--- src/rtl/wb_sevenseg_if.sv ---
// rtl/wb_sevenseg_if.sv - Wishbone slave bus bundle for the seven-segment display controller
interface wb_sevenseg_if;
  logic [31:0] wb_adr_i;
  logic [31:0] wb_dat_i;
  logic [31:0] wb_dat_o;
  logic [3:0]  wb_sel_i;
  logic        wb_stb_i;
  logic        wb_cyc_i;
  logic        wb_we_i;
  logic        wb_ack_o;

  modport master (
    output wb_adr_i, wb_dat_i, wb_sel_i, wb_stb_i, wb_cyc_i, wb_we_i,
    input  wb_dat_o, wb_ack_o
  );

  modport slave (
    input  wb_adr_i, wb_dat_i, wb_sel_i, wb_stb_i, wb_cyc_i, wb_we_i,
    output wb_dat_o, wb_ack_o
  );
endinterface

--- src/rtl/wb_sevenseg.sv ---
// rtl/wb_sevenseg.sv - Wishbone slave scanning a 4-digit multiplexed 7-segment display with PWM brightness
// Registers: DATA (hex), CTRL, RAW (segment patterns), SCAN (read-only scan position).
module wb_sevenseg #(
  parameter int clk_freq   = 50000000,
  parameter int refresh_hz = 1000
) (
  input  logic          clk,
  input  logic          reset,
  wb_sevenseg_if.slave  wb,
  output logic [6:0]    seg_n,
  output logic          dp_n,
  output logic [3:0]    an_n
);

  localparam int SUB_DIV = clk_freq / (refresh_hz * 64);
  localparam int PW      = (SUB_DIV > 1) ? $clog2(SUB_DIV) : 1;
  localparam logic [PW-1:0] PRESC_LAST = PW'(SUB_DIV - 1);

  if (SUB_DIV < 1) begin : g_bad_div
    $error("wb_sevenseg: clk_freq/(refresh_hz*64) must be at least 1");
  end

  logic [15:0]   data_q, data_d;
  logic [15:0]   ctrl_q, ctrl_d;
  logic [31:0]   raw_q, raw_d;
  logic          ack_q, ack_d;
  logic [31:0]   dat_q, dat_d;
  logic [PW-1:0] presc_q, presc_d;
  logic [3:0]    sub_q, sub_d;
  logic [1:0]    digit_q, digit_d;
  logic [3:0]    an_q, an_d;
  logic [6:0]    seg_q, seg_d;
  logic          dp_q, dp_d;

  logic          req;
  logic          wr_en;
  logic [31:0]   rd_data;
  logic          lit;
  logic [3:0]    nibble;
  logic [7:0]    raw_byte;
  logic          unused_ok;

  assign unused_ok = ^{wb.wb_adr_i[31:4], wb.wb_adr_i[1:0]};

  function automatic logic [6:0] hex_decode(input logic [3:0] v);
    logic [6:0] s;
    case (v)
      4'h0: s = 7'h3F;
      4'h1: s = 7'h06;
      4'h2: s = 7'h5B;
      4'h3: s = 7'h4F;
      4'h4: s = 7'h66;
      4'h5: s = 7'h6D;
      4'h6: s = 7'h7D;
      4'h7: s = 7'h07;
      4'h8: s = 7'h7F;
      4'h9: s = 7'h6F;
      4'hA: s = 7'h77;
      4'hB: s = 7'h7C;
      4'hC: s = 7'h39;
      4'hD: s = 7'h5E;
      4'hE: s = 7'h79;
      default: s = 7'h71;
    endcase
    return s;
  endfunction

  // A request is accepted only while ack is low, so a held strobe acks every other cycle.
  assign req   = wb.wb_stb_i & wb.wb_cyc_i & ~ack_q;
  assign wr_en = req & wb.wb_we_i;

  always_comb begin
    rd_data = 32'h0;
    case (wb.wb_adr_i[3:2])
      2'd0:    rd_data = {16'h0, data_q};
      2'd1:    rd_data = {16'h0, ctrl_q};
      2'd2:    rd_data = raw_q;
      default: rd_data = {26'h0, sub_q, digit_q};
    endcase
  end

  always_comb begin
    ack_d  = req;
    dat_d  = (req & ~wb.wb_we_i) ? rd_data : 32'h0;
    data_d = data_q;
    ctrl_d = ctrl_q;
    raw_d  = raw_q;
    if (wr_en) begin
      case (wb.wb_adr_i[3:2])
        2'd0: begin
          if (wb.wb_sel_i[0]) data_d[7:0]  = wb.wb_dat_i[7:0];
          if (wb.wb_sel_i[1]) data_d[15:8] = wb.wb_dat_i[15:8];
        end
        2'd1: begin
          if (wb.wb_sel_i[0]) ctrl_d[7:0]  = wb.wb_dat_i[7:0];
          if (wb.wb_sel_i[1]) ctrl_d[15:8] = wb.wb_dat_i[15:8];
        end
        2'd2: begin
          for (int b = 0; b < 4; b++) begin
            if (wb.wb_sel_i[b]) raw_d[8*b +: 8] = wb.wb_dat_i[8*b +: 8];
          end
        end
        default: ;
      endcase
    end
  end

  // Prescaler -> 16 subphases per digit -> 4 digits; the digit only moves on subphase wrap.
  always_comb begin
    presc_d = presc_q + 1'b1;
    sub_d   = sub_q;
    digit_d = digit_q;
    if (presc_q == PRESC_LAST) begin
      presc_d = '0;
      sub_d   = sub_q + 4'd1;
      if (sub_q == 4'hF) digit_d = digit_q + 2'd1;
    end
  end

  always_comb begin
    nibble   = data_q[{digit_q, 2'b00} +: 4];
    raw_byte = raw_q[{digit_q, 3'b000} +: 8];
    lit      = ctrl_q[0] & ctrl_q[8 + {2'b00, digit_q}] & (sub_q <= ctrl_q[15:12]);
    an_d     = 4'hF;
    seg_d    = 7'h7F;
    dp_d     = 1'b1;
    if (lit) begin
      an_d = ~(4'b0001 << digit_q);
      if (ctrl_q[1]) begin
        seg_d = ~raw_byte[6:0];
        dp_d  = ~raw_byte[7];
      end else begin
        seg_d = ~hex_decode(nibble);
        dp_d  = ~ctrl_q[4 + {2'b00, digit_q}];
      end
    end
  end

  always_ff @(posedge clk or posedge reset) begin
    if (reset) begin
      data_q  <= '0;
      ctrl_q  <= '0;
      raw_q   <= '0;
      ack_q   <= 1'b0;
      dat_q   <= '0;
      presc_q <= '0;
      sub_q   <= '0;
      digit_q <= '0;
      an_q    <= 4'hF;
      seg_q   <= 7'h7F;
      dp_q    <= 1'b1;
    end else begin
      data_q  <= data_d;
      ctrl_q  <= ctrl_d;
      raw_q   <= raw_d;
      ack_q   <= ack_d;
      dat_q   <= dat_d;
      presc_q <= presc_d;
      sub_q   <= sub_d;
      digit_q <= digit_d;
      an_q    <= an_d;
      seg_q   <= seg_d;
      dp_q    <= dp_d;
    end
  end

  assign wb.wb_ack_o = ack_q;
  assign wb.wb_dat_o = dat_q;
  assign an_n        = an_q;
  assign seg_n       = seg_q;
  assign dp_n        = dp_q;

endmodule
--- src/flat_wrapper.sv ---
// flat-port wrapper written by rule: the top's interface ports become plain ports
module wb_sevenseg_flat 
#(
  parameter int clk_freq   = 50000000,
  parameter int refresh_hz = 1000
)
  (clk, reset, seg_n, dp_n, an_n, wb_wb_adr_i, wb_wb_dat_i, wb_wb_sel_i, wb_wb_stb_i, wb_wb_cyc_i, wb_wb_we_i, wb_wb_dat_o, wb_wb_ack_o);
  wb_sevenseg_if wb_i ();
  input  logic clk;
  input  logic reset;
  output logic [6:0] seg_n;
  output logic dp_n;
  output logic [3:0] an_n;
  input wire logic [$bits(wb_i.wb_adr_i)-1:0] wb_wb_adr_i;
  input wire logic [$bits(wb_i.wb_dat_i)-1:0] wb_wb_dat_i;
  input wire logic [$bits(wb_i.wb_sel_i)-1:0] wb_wb_sel_i;
  input wire logic [$bits(wb_i.wb_stb_i)-1:0] wb_wb_stb_i;
  input wire logic [$bits(wb_i.wb_cyc_i)-1:0] wb_wb_cyc_i;
  input wire logic [$bits(wb_i.wb_we_i)-1:0] wb_wb_we_i;
  output wire logic [$bits(wb_i.wb_dat_o)-1:0] wb_wb_dat_o;
  output wire logic [$bits(wb_i.wb_ack_o)-1:0] wb_wb_ack_o;
  assign wb_i.wb_adr_i = wb_wb_adr_i;
  assign wb_i.wb_dat_i = wb_wb_dat_i;
  assign wb_i.wb_sel_i = wb_wb_sel_i;
  assign wb_i.wb_stb_i = wb_wb_stb_i;
  assign wb_i.wb_cyc_i = wb_wb_cyc_i;
  assign wb_i.wb_we_i = wb_wb_we_i;
  assign wb_wb_dat_o = wb_i.wb_dat_o;
  assign wb_wb_ack_o = wb_i.wb_ack_o;
  wb_sevenseg #(.clk_freq(clk_freq), .refresh_hz(refresh_hz)) u_core (.clk(clk), .reset(reset), .wb(wb_i), .seg_n(seg_n), .dp_n(dp_n), .an_n(an_n));
endmodule
--- config.mk ---
export PLATFORM = asap7
export DESIGN_NAME = wb_sevenseg_flat
export DESIGN_NICKNAME = d
export VERILOG_FILES = /design/src/rtl/wb_sevenseg_if.sv /design/src/rtl/wb_sevenseg.sv /design/src/flat_wrapper.sv
export SDC_FILE = /design/constraint.sdc
export NUM_CORES = 1
export LEC_CHECK = 0
export BUFFER_PORTS_ARGS = -buffer_cell BUFx2_ASAP7_75t_R
export CAP_MARGIN = 20
export CORE_UTILIZATION = 40
export CORNER = TC
export CTS_BUF_LIST = BUFx8_ASAP7_75t_R
export CTS_CLUSTER_SIZE = 25
export DETAILED_ROUTE_END_ITERATION = 16
export PLACE_DENSITY = 0.61
export SETUP_SLACK_MARGIN = 15.0
export SYNTH_ARGS = -nofsm -noshare
export SYNTH_HDL_FRONTEND = slang
export SYNTH_SLANG_ARGS = --single-unit
--- constraint.sdc ---
# times in ps, capacitances in fF
create_clock -name clk -period 917 [get_ports clk]
set_clock_uncertainty 15 [all_clocks]
set_input_delay 183.4 -clock clk [delete_from_list [all_inputs] [get_ports clk]]
set_output_delay 183.4 -clock clk [all_outputs]
set_load 2 [all_outputs]
### After elaboration in Yosys (flattened, before gate mapping)

Memory sizes are Yosys's and may differ from the RTL's.
Cells that the tools add are included.

* bits in registers: 125
* memory bits (read-only): 112
* input bits: 73
* output and inout port bits: 45
* memories kept: 1

* add/sub/neg operators: 5
* order comparisons: 3
* equality and inequality tests: 4
* shift-type cells: 3
* multiplexer cells: 14
* bitwise logic cells: 13
* reduce and logical (&&, ||, !) cells: 10

Memories
* (name not given): depth 16, bits a word 7, read ports 1, clocked after Yosys merged registers in 0, write ports 0, line wb_sevenseg.sv:47 `case (v)`

Operator list (count)
* 32-bit case mux with 3 select lines: 1
* 32-bit by 5-bit less-than comparator with 1-bit output (second input constant): 2
* 32-bit 2-to-1 mux: 1
* 32-bit by 6-bit variable part select with 8-bit output: 1
* 7-bit 2-to-1 mux: 4
* 3-bit AND reduction: 8
* 16-bit by 5-bit variable part select with 4-bit output: 1
* 7-bit NOT: 2
* 10-bit by 1-bit adder with 10-bit output (second input constant): 1
* 10-bit equality test (second input constant): 1
* 10-bit 2-to-1 mux: 1
* 1-bit binary-select mux with 4-bit select: 2
* 1-bit bitwise AND: 6
* 4-bit by 2-bit adder with 5-bit output (first input constant): 1
* 3-bit by 2-bit adder with 4-bit output (first input constant): 1
* 4-bit by 1-bit adder with 4-bit output (second input constant): 1
* 4-bit equality test (second input constant): 1
* 4-bit less-or-equal comparator: 1
* 1-bit 2-to-1 mux: 4
* 4-bit 2-to-1 mux: 1
* 1-bit NOT: 4
* 4-bit NOT: 1
* 1-bit by 2-bit << shifter with 4-bit output (first input constant): 1
* 2-bit by 1-bit adder with 2-bit output (second input constant): 1
* other kinds (4): 4

### Logic depth before layout (Yosys ltp)

Gate-level depths: netlist of the first run.

* word-level depth: 9
* gate-level depth with buffers: 8
* mapped depth without buffers: 6

### Worst setup path before layout of the first run

Ideal clock, no wire load.

* path kind: input to register
* from: in wb_wb_adr_i[2]
* to: reg u_core.raw_q[24]
* library setup time: 18.9 ps
* data arrival time: 391.2 ps
* setup slack: 491.9 ps
* cell stages on the path: 8
* path buffers: 2
* path through: BUFx2 -> INVx2 -> AND2x2 -> AND2x2 -> NAND2x1 -> BUFx2 -> NAND2x1 -> OA21x2

* cells in the longest elaborated chain, start to end: 2

RTL lines
* from (decl): line flat_wrapper.sv:14 `input wire logic [$bits(wb_i.wb_adr_i)-1:0] wb_wb_adr_i;`
* 2-bit equality test: line wb_sevenseg.sv:89 `case (wb.wb_adr_i[3:2])`
* 3-bit AND reduction (no line)
* to (signal assigned): line wb_sevenseg.sv:155 `raw_q <= raw_d;`
* to (decl): line wb_sevenseg.sv:25 `logic [31:0] raw_q, raw_d;`

Every way passes these cells.
A chain may end at the register's enable or synchronous reset.

### Final worst setup path of the first run

* from: in wb_wb_adr_i[2]
* to: reg u_core.raw_q[23]

Same word-level chain as after synthesis.

==> results of run 1 <==
[cell type report]
| type | count | share of cell area (%) |
|---|---|---|
| Clock buffer | 19 | 3.06 |
| Clock inverter | 13 | 1.02 |
| Inverter | 74 | 3.03 |
| Multi-Input combinational cell | 387 | 35.3 |
| Sequential cell | 125 | 43.6 |
| Tap cell | 110 | 2.95 |
| Tie cell | 125 | 5.03 |
| Timing Repair Buffer | 89 | 6.00 |
[metal layers]
layer	part of all wire [%]	up-vias	GRT usage [%]
M7	0	-	0
M6	0	0	0
M5	3.1	0	2.32
M4	8.7	72	2.53
M3	46	363	14.4
M2	42	3428	20.2
M1	-	2310	-
[cell families (layout without fill, tap and decap cells)]
| family | Yosys count | after routing | share of synthesized area, % |
|---|---|---|---|
| simple gates | 212 | 212 | 20.4 |
| compound gates | 163 | 163 | 19.3 |
| flops | 125 | 125 | 51.4 |
| buf+inv | 110 | 195 | 6.84 |
| xor+xnor | 11 | 11 | 1.92 |
| fa+ha+maj | 1 | 1 | 0.142 |
| other cells | 1 | 125 | 0.0475 |
[metrics by stage]
stage / hold slack (ps) / setup slack (ps) / area [µm²] / instances / util (%)
after floorplan: 47.8 / 224 / 97.5 / 747 / -
after global placement: 50.0 / 373 / 104 / 910 / 46.4
after detailed placement: 50.8 / 374 / 104 / 910 / 46.4
after CTS: 48.3 / 439 / 109 / 942 / 48.4
after global routing: 51.0 / 424 / 109 / 942 / 48.4
final: 49.2 / 427 / 109 / 942 / 48.4
[flip-flops by register name, indices dropped and copies added, names as in the netlist, 4 cells and up]
name                count
u_core.presc_q         10
u_core.wb.wb_dat_o     32
u_core.ctrl_q          16
u_core.sub_q            4
u_core.seg_n            7
u_core.an_n             4
u_core.raw_q           32
u_core.data_q          16
[placed cells by master (no fill, tap or decap), drive strengths merged, types with 2 or more instances in the layout]
master,n
NOR2,22
OR4,4
OR2,11
AO22,2
DFFASRHQN,125
XOR2,3
TIEHI,125
INV,87
OAI22,7
XNOR2,8
OR3,21
OA21,81
NAND2,100
AND4,4
AO32,2
OA22,3
OA211,32
AO21,25
BUF,108
OAI21,4
AND2,41
AND3,8
AO221,5
[synth_stat cells]
cell type      n  area, µm²
AO222x2        1      0.175
AND4x1         4      0.408
BUFx6f         2      0.292
NAND2x1       99       8.66
XNOR2x2        8       1.28
AO21x1        25       2.19
TIEHIx1        1     0.0437
OAI21x1        4      0.467
INVx1         72       3.15
BUFx3          5      0.437
XOR2x2         3      0.481
AO22x1         2      0.262
INVx2          2      0.117
MAJx2          1      0.131
AO32x1         2      0.233
OA21x2        81       8.27
BUFx12f        1      0.262
NOR2x1        22       1.92
OR4x1          4      0.408
BUFx2         28       2.04
OA211x2       32       3.73
AND2x2        41       3.59
OR2x2         11      0.962
OR3x1         21       1.84
AND3x1         8      0.700
OA22x2         3      0.437
OR5x1          1      0.117
AO221x1        5      0.729
DFFASRHQNx1  125       47.4
AO211x2        1      0.233
NAND2x2        1      0.146
OAI22x1        7       1.02
[path summary, 6_finish.rpt]
check | startpoint | to | slack, ps | cells past startpoint
min in group asynchronous | reset | u_core.wb.wb_dat_o[0] | 135 | 2
min | u_core.raw_q[26] | u_core.wb.wb_dat_o[26] | 49 | 1
max reg2reg | u_core.digit_q[1] | u_core.seg_n[0] | 467 | 6
max in group asynchronous | reset | u_core.raw_q[7] | 568 | 3
max | wb_wb_adr_i[2] | u_core.raw_q[23] | 427 | 6
min reg2reg | u_core.raw_q[26] | u_core.wb.wb_dat_o[26] | 49 | 1
[power by group]
| part | switching [mW] | total [mW] | internal [mW] | leakage (nW) |
|---|---|---|---|---|
| logic | 0.0441 | 0.0977 | 0.0536 | 51.0 |
| clock network | 0.0683 | 0.145 | 0.0764 | 5.82 |
| registers | 0.0202 | 0.176 | 0.156 | 22.1 |
[critical path: stages]
cell and delay [ps]:
BUFx2 52, INVx2 74, AND2x2 51, AND2x2 29, NAND2x1 68, OA21x2 43
==> out/metrics.cfg, run 1 <==
[run_status]
status=complete, no violations

[placement]
gp_congestion=0.552
dp_hpwl_um=1400
portBuffers=87

[drt]
route.detailed.drc=0
wl_m4_um=169
m2Wirelength_um=809
ant_nets=0
viasPerCell=6.55
drt_iter0_markers=163
first_pass_iters=4
m3_length_um=894
routed_wl_um=1930
wl_per_cell_um=2.05
vias=6173

[critical_path]
cp.required_ps=943
critPathKind=primary input to flip-flop
arrival_ps=517
cp-start-kind=primary input
endpoint_kind=flip-flop
path_max_fanout=27

[finish]
syn_to_final_growth_pct=18.0
multi_input_area_um2=38.4
nNetsFinal=892
antenna_cells=0
seqCellArea_um2=47.4
drive_gt1_share_pct=36.9
fillers=1173

[synth]
synth_cells=623
ys_ff_latch=125
synth.cell_area_um2=92.1
synth.distinct_cells=32
avgSynthCellArea_um2=0.148
synth_warnings=1
synth-seq-area-share_pct=51.4

[floorplanning]
die_h_um=17.2
dieArea_um2=295
initial_core_util_pct=41.0
row_count=55
io_pins=118
coreArea_um2=225
die_x_um=17.2

[global_routing]
grtUsageTotal_pct=7.98
grt_pass1_wl_um=3010
grt-ovfl-total=0
grt_max_degree=68
grt_pass1_vias=5654

[sta]
rsz0062_at_grt=false
finalCriticalPeriod_ps=490
final.period_utilization_pct=53.5
tns_ps=0
final-hold-violation-count=0
slew_violations=0
setup-violations-final=0
max_freq_ghz=2.04
worst_pin_slew_ps=250
slew_headroom_pct=22.0

[flow_run]
cap_viol_max_count=0

[clock_network]
clk_latency_ps=63
cts_hold_buf=0
cts.sinks=125
clock_tree.buffer_depth=2
clk_pin_slew_ps=16
cts_inserted_buffers=17
cts_setup_buffers=0
cts_root_buf=BUFx8
h-tree-depth=4
ctsResizeCount=0
cts_tree=built

[power]
vdd_drop_max_mv=1.44
p_per_area_nw_per_um2=3850
power.total_mw=0.419
leakage_nw=78.9

[min_path]
hold_path_class=flip-flop to flip-flop

Power figures use the tool's default switching activity.
==> inputs of run 2 (changes only) <==
==> constraint.sdc (replaced) <==
# times in ps, capacitances in fF
create_clock -name clk -period 485 [get_ports clk]
set_clock_uncertainty 15 [all_clocks]
set_input_delay 97 -clock clk [delete_from_list [all_inputs] [get_ports clk]]
set_output_delay 97 -clock clk [all_outputs]
set_load 2 [all_outputs]
==> out/metrics.cfg, run 2 (synthesized netlist as in run 1, its figures left out) <==
[min_path]
hold_path_class=primary input to flip-flop

[sta]
tns_ps=0  ; unchanged
final-hold-violation-count=0  ; unchanged
slew_headroom_pct=34.0  ; +12 points
slew_violations=0  ; unchanged
max_freq_ghz=2.64
rsz0062_at_grt=false
setup-violations-final=0  ; unchanged
finalCriticalPeriod_ps=379
hold_ws_ps=38.4  ; -10.8 ps
final.period_utilization_pct=78.2
worst_pin_slew_ps=211  ; -38.5 ps

[drt]
wl_per_cell_um=2.04  ; -0.58%
ant_nets=0  ; unchanged
m2Wirelength_um=808  ; -0.12%
viasPerCell=6.55  ; about the same
m3_length_um=908  ; +1.6%
wl_m4_um=156  ; -7.7%
vias=6213  ; +0.65%
routed_wl_um=1930  ; about the same
drt_iter0_markers=125  ; -23%
route.detailed.drc=0  ; unchanged
first_pass_iters=4  ; unchanged

[critical_path]
arrival_ps=408  ; -109 ps
critPathKind=flip-flop to flip-flop
cp.required_ps=513  ; -430 ps
cp-start-kind=flip-flop
path_max_fanout=14  ; -48%
endpoint_kind=flip-flop

[global_routing]
grt_pass1_vias=5775  ; +2.1%
grt_pass1_wl_um=3030  ; +0.40%
grt_max_degree=79  ; +16%
grtUsageTotal_pct=8.00  ; +0.022 points
grt-ovfl-total=0  ; unchanged

[power]
vdd_drop_max_mv=2.42  ; +68%
leakage_nw=79.9  ; +1.2%
power.total_mw=0.785  ; +88%
p_per_area_nw_per_um2=7190  ; +87%

[finish]
drive_gt1_share_pct=37.4  ; +0.45 points
final_cell_mix=125 x DFFASRHQNx1, 125 x TIEHIx1, 99 x NAND2x1, 87 x BUFx2, 81 x OA21x2
syn_to_final_growth_pct=18.6
antenna_cells=0  ; unchanged
nNetsFinal=898  ; +0.67%
finish.utilization_pct=48.6  ; +0.23 points

[floorplanning]
die_x_um=17.2  ; unchanged
initial_core_util_pct=41.0  ; unchanged
coreArea_um2=225  ; unchanged
io_pins=118  ; unchanged
die_h_um=17.2  ; unchanged
row_count=55  ; unchanged
dieArea_um2=295  ; unchanged

[clock_network]
cts_inserted_buffers=17  ; unchanged
h-tree-depth=4  ; unchanged
cts_root_buf=BUFx8
cts_tree=built
cts_setup_buffers=0  ; unchanged
clock_tree.buffer_depth=2  ; unchanged
clk_pin_slew_ps=16  ; about the same
ctsResizeCount=0  ; unchanged
clk_latency_ps=65  ; +2 ps
cts_hold_buf=0  ; unchanged
cts.sinks=125  ; unchanged

[placement]
gp_congestion=0.553  ; +0.18%
portBuffers=87  ; unchanged
dp_hpwl_um=1430  ; +2.3%

[run_status]
status=complete, no violations

[flow_run]
cap_viol_max_count=0  ; unchanged

==> run 2: final timing paths <==
kind,startpoint,to,slack (ps),cells after the start
hold reg to reg,u_core.raw_q[26],u_core.wb.wb_dat_o[26],49,1
hold / removal,wb_wb_stb_i,u_core.wb.wb_ack_o,38,2
setup / recovery,u_core.digit_q[0],u_core.seg_n[0],106,7
min in group asynchronous,reset,u_core.wb.wb_dat_o[7],47,2
max in group asynchronous,reset,u_core.ctrl_q[5],256,3
setup reg to reg,u_core.digit_q[0],u_core.seg_n[0],106,7
==> run 2: per-layer routing <==
layer	part of all wire [%]	global-route usage, %	vias up
M3	47	15.0	371
M1	-	-	2322
M2	42	19.7	3450
M5	3.1	2.32	0
M6	0	0	0
M7	0	0	-
M4	8.1	2.40	70
==> run 2: report_power, final <==
group / switching, mW / leakage [nW] / internal (mW)
logic: 0.0832 / 52.1 / 0.102
clock network: 0.128 / 5.60 / 0.138
registers: 0.0393 / 22.1 / 0.295
==> run 2: layout make-up <==
type | count | area, µm²
Fill cell | 1243 | 115
Sequential cell | 125 | 47.4
Multi-Input combinational cell | 387 | 38.4
Timing Repair Buffer | 95 | 7.16
Tie cell | 125 | 5.47
Inverter | 74 | 3.30
Tap cell | 110 | 3.21
Clock buffer | 18 | 3.15
Clock inverter | 14 | 1.15
==> run 2: per-stage QoR <==
stage / instances / worst slack, ps / instance area [µm²]
2_1_floorplan: 747 / 125 / 97.6
3_3_place_gp: 916 / 117 / 105
3_5_place_dp: 916 / 114 / 105
4_1_cts: 948 / 113 / 109
5_1_grt: 948 / 96.6 / 109
6_report: 948 / 106 / 109
==> run 2: worst max-delay path: stages, from the launching register on <==
cell and delay [ps]:
DFFASRHQNx1 111, BUFx3 49, NAND2x1 12, OA211x2 40, NOR2x1 36, AND4x1 38
AO211x2 25, AO221x1 27
==> inputs of run 3 (changes only) <==
--- a/config.mk
+++ b/config.mk
@@ -12,7 +12,7 @@
 export CTS_BUF_LIST = BUFx8_ASAP7_75t_R
 export CTS_CLUSTER_SIZE = 25
 export DETAILED_ROUTE_END_ITERATION = 16
-export PLACE_DENSITY = 0.61
+export PLACE_DENSITY = 0.64
 export SETUP_SLACK_MARGIN = 15.0
 export SYNTH_ARGS = -nofsm -noshare
 export SYNTH_HDL_FRONTEND = slang
==> constraint.sdc (replaced) <==
# times in ps, capacitances in fF
create_clock -name clk -period 304 [get_ports clk]
set_clock_uncertainty 15 [all_clocks]
set_input_delay 60.8 -clock clk [delete_from_list [all_inputs] [get_ports clk]]
set_output_delay 60.8 -clock clk [all_outputs]
set_load 2 [all_outputs]
==> out/metrics.cfg, run 3 (synthesized netlist as in run 1, its figures left out) <==
[finish]
nNetsFinal=942  ; +4.9%
drive_gt1_share_pct=40.7  ; +3.3 points
antenna_cells=0  ; unchanged
instances_no_fill=990  ; +4.4%
final_cell_mix=125 x DFFASRHQNx1, 125 x TIEHIx1, 97 x NAND2x1, 87 x BUFx2, 81 x OA21x2
finish.utilization_pct=50.9  ; +2.3 points
syn_to_final_growth_pct=24.1
design_area_um2=114  ; +4.7%

[critical_path]
critPathKind=flip-flop to flip-flop
cp-start-kind=flip-flop
endpoint_kind=flip-flop
rrSetupSlack_ps=0.4  ; -105 ps
arrival_ps=343  ; -65 ps
r2r_cells=8  ; +1
cp.required_ps=343  ; -170 ps
rr_startpoint=u_core.digit_q[0]
reg2reg_to=u_core.seg_n[1]
cp-startpoint=u_core.digit_q[0]
path_max_fanout=26  ; +12

[drt]
vias=6391  ; +2.9%
first_pass_iters=4  ; unchanged
ant_nets=0  ; unchanged
routed_wl_um=1980  ; +2.4%
viasPerCell=6.46  ; -1.5%
drt_iter0_markers=190  ; +52%
route.detailed.drc=0  ; unchanged
wl_per_cell_um=2.00  ; -2.0%

[placement]
portBuffers=87  ; unchanged
pre_cts_slack_ps=3.26  ; -111 ps
placed_area_um2=109  ; +4.3%
dp_hpwl_um=1480  ; +2.9%
placed_cells=957  ; +4.5%
gp_congestion=0.573  ; +3.6%

[sta]
tns_ps=0  ; unchanged
final.period_utilization_pct=99.9  ; +22 points
setup-violations-final=0  ; unchanged
finalWorstSetupSlack_ps=0.406  ; -105 ps
max_freq_ghz=3.29  ; +25%
slew_headroom_pct=67.7  ; +34 points
rsz0062_at_grt=true
final-hold-violation-count=0  ; unchanged
finalCriticalPeriod_ps=304  ; -75.8 ps
hold_ws_ps=2.90  ; -35.5 ps
slew_violations=0  ; unchanged
worst_pin_slew_ps=104  ; -108 ps

[floorplanning]
row_count=55  ; unchanged
coreArea_um2=225  ; unchanged
io_pins=118  ; unchanged
die_x_um=17.2  ; unchanged
dieArea_um2=295  ; unchanged
initial_core_util_pct=41.0  ; unchanged
die_h_um=17.2  ; unchanged

[global_routing]
grt_pass1_vias=5788  ; +0.23%
grtUsageTotal_pct=8.21  ; +0.21 points
grt_max_degree=50  ; -37%
grt_pass1_wl_um=3070  ; +1.5%
grt-ovfl-total=0  ; unchanged

[clock_network]
cts_root_buf=BUFx8
cts.sinks=125  ; unchanged
cts_tree=built
clk_latency_ps=63  ; -2 ps
cts_hold_buf=0  ; unchanged
cts_inserted_buffers=17  ; unchanged
h-tree-depth=4  ; unchanged
clock_tree.buffer_depth=2  ; unchanged
clk_pin_slew_ps=14  ; -2 ps

[power]
power.total_mw=1.26  ; +61%
vdd_drop_max_mv=4.00  ; +66%
p_per_area_nw_per_um2=11000  ; +54%
leakage_nw=90.5  ; +13%

[min_path]
hold_path_class=primary input to asynchronous set/reset pin

[run_status]
status=complete, no violations

[flow_run]
cap_viol_max_count=0  ; unchanged

[run 3: routing by layer]
metal | up-vias | global-route usage [%] | wire (µm)
M3 | 346 | 14.9 | 938
M4 | 68 | 2.43 | 163
M7 | - | 0 | 0
M5 | 0 | 2.31 | 57
M2 | 3569 | 20.9 | 820
M1 | 2408 | - | -
M6 | 0 | 0 | 0
[run 3: worst max path at each step]
stage,slack (ps),endpoint
floorplan,-4,u_core.presc_q[8]
global placement,5,u_core.seg_n[0]
detailed placement,3,u_core.seg_n[0]
CTS,3,u_core.seg_n[1]
global route,-8,u_core.seg_n[1]
finish,0.4,u_core.seg_n[1]
[run 3: timing repair]
item / 4_1_cts / 5_1_grt
pin swaps: 0 / 1
endpoints found under the hold margin: 0 / 0
setup buffers: 1 / 2
gates resized for setup: 0 / 9
endpoints found under the setup margin: 9 / 17
[run 3: cell type report]
class,instances,area (µm²)
Tap cell,110,3.21
Sequential cell,125,47.4
Clock inverter,11,0.656
Clock buffer,19,3.32
Tie cell,125,5.47
Fill cell,1246,110
Timing Repair Buffer,139,11.8
Multi-Input combinational cell,387,39.1
Inverter,74,3.31
[run 3: critical path, cell delays in order (launching register included)]
cell	delay [ps]
DFFASRHQNx1	59
BUFx10	33
NAND2x1	16
OA211x2	35
NOR2x2	20
BUFx3	25
AND3x1	16
OA211x2	30
OR4x1	39
[run 3: report_power, final]
| part | switching [mW] | total [mW] | internal, mW |
|---|---|---|---|
| clock | 0.183 | 0.403 | 0.220 |
| combinational | 0.146 | 0.333 | 0.187 |
| sequential | 0.0558 | 0.527 | 0.471 |
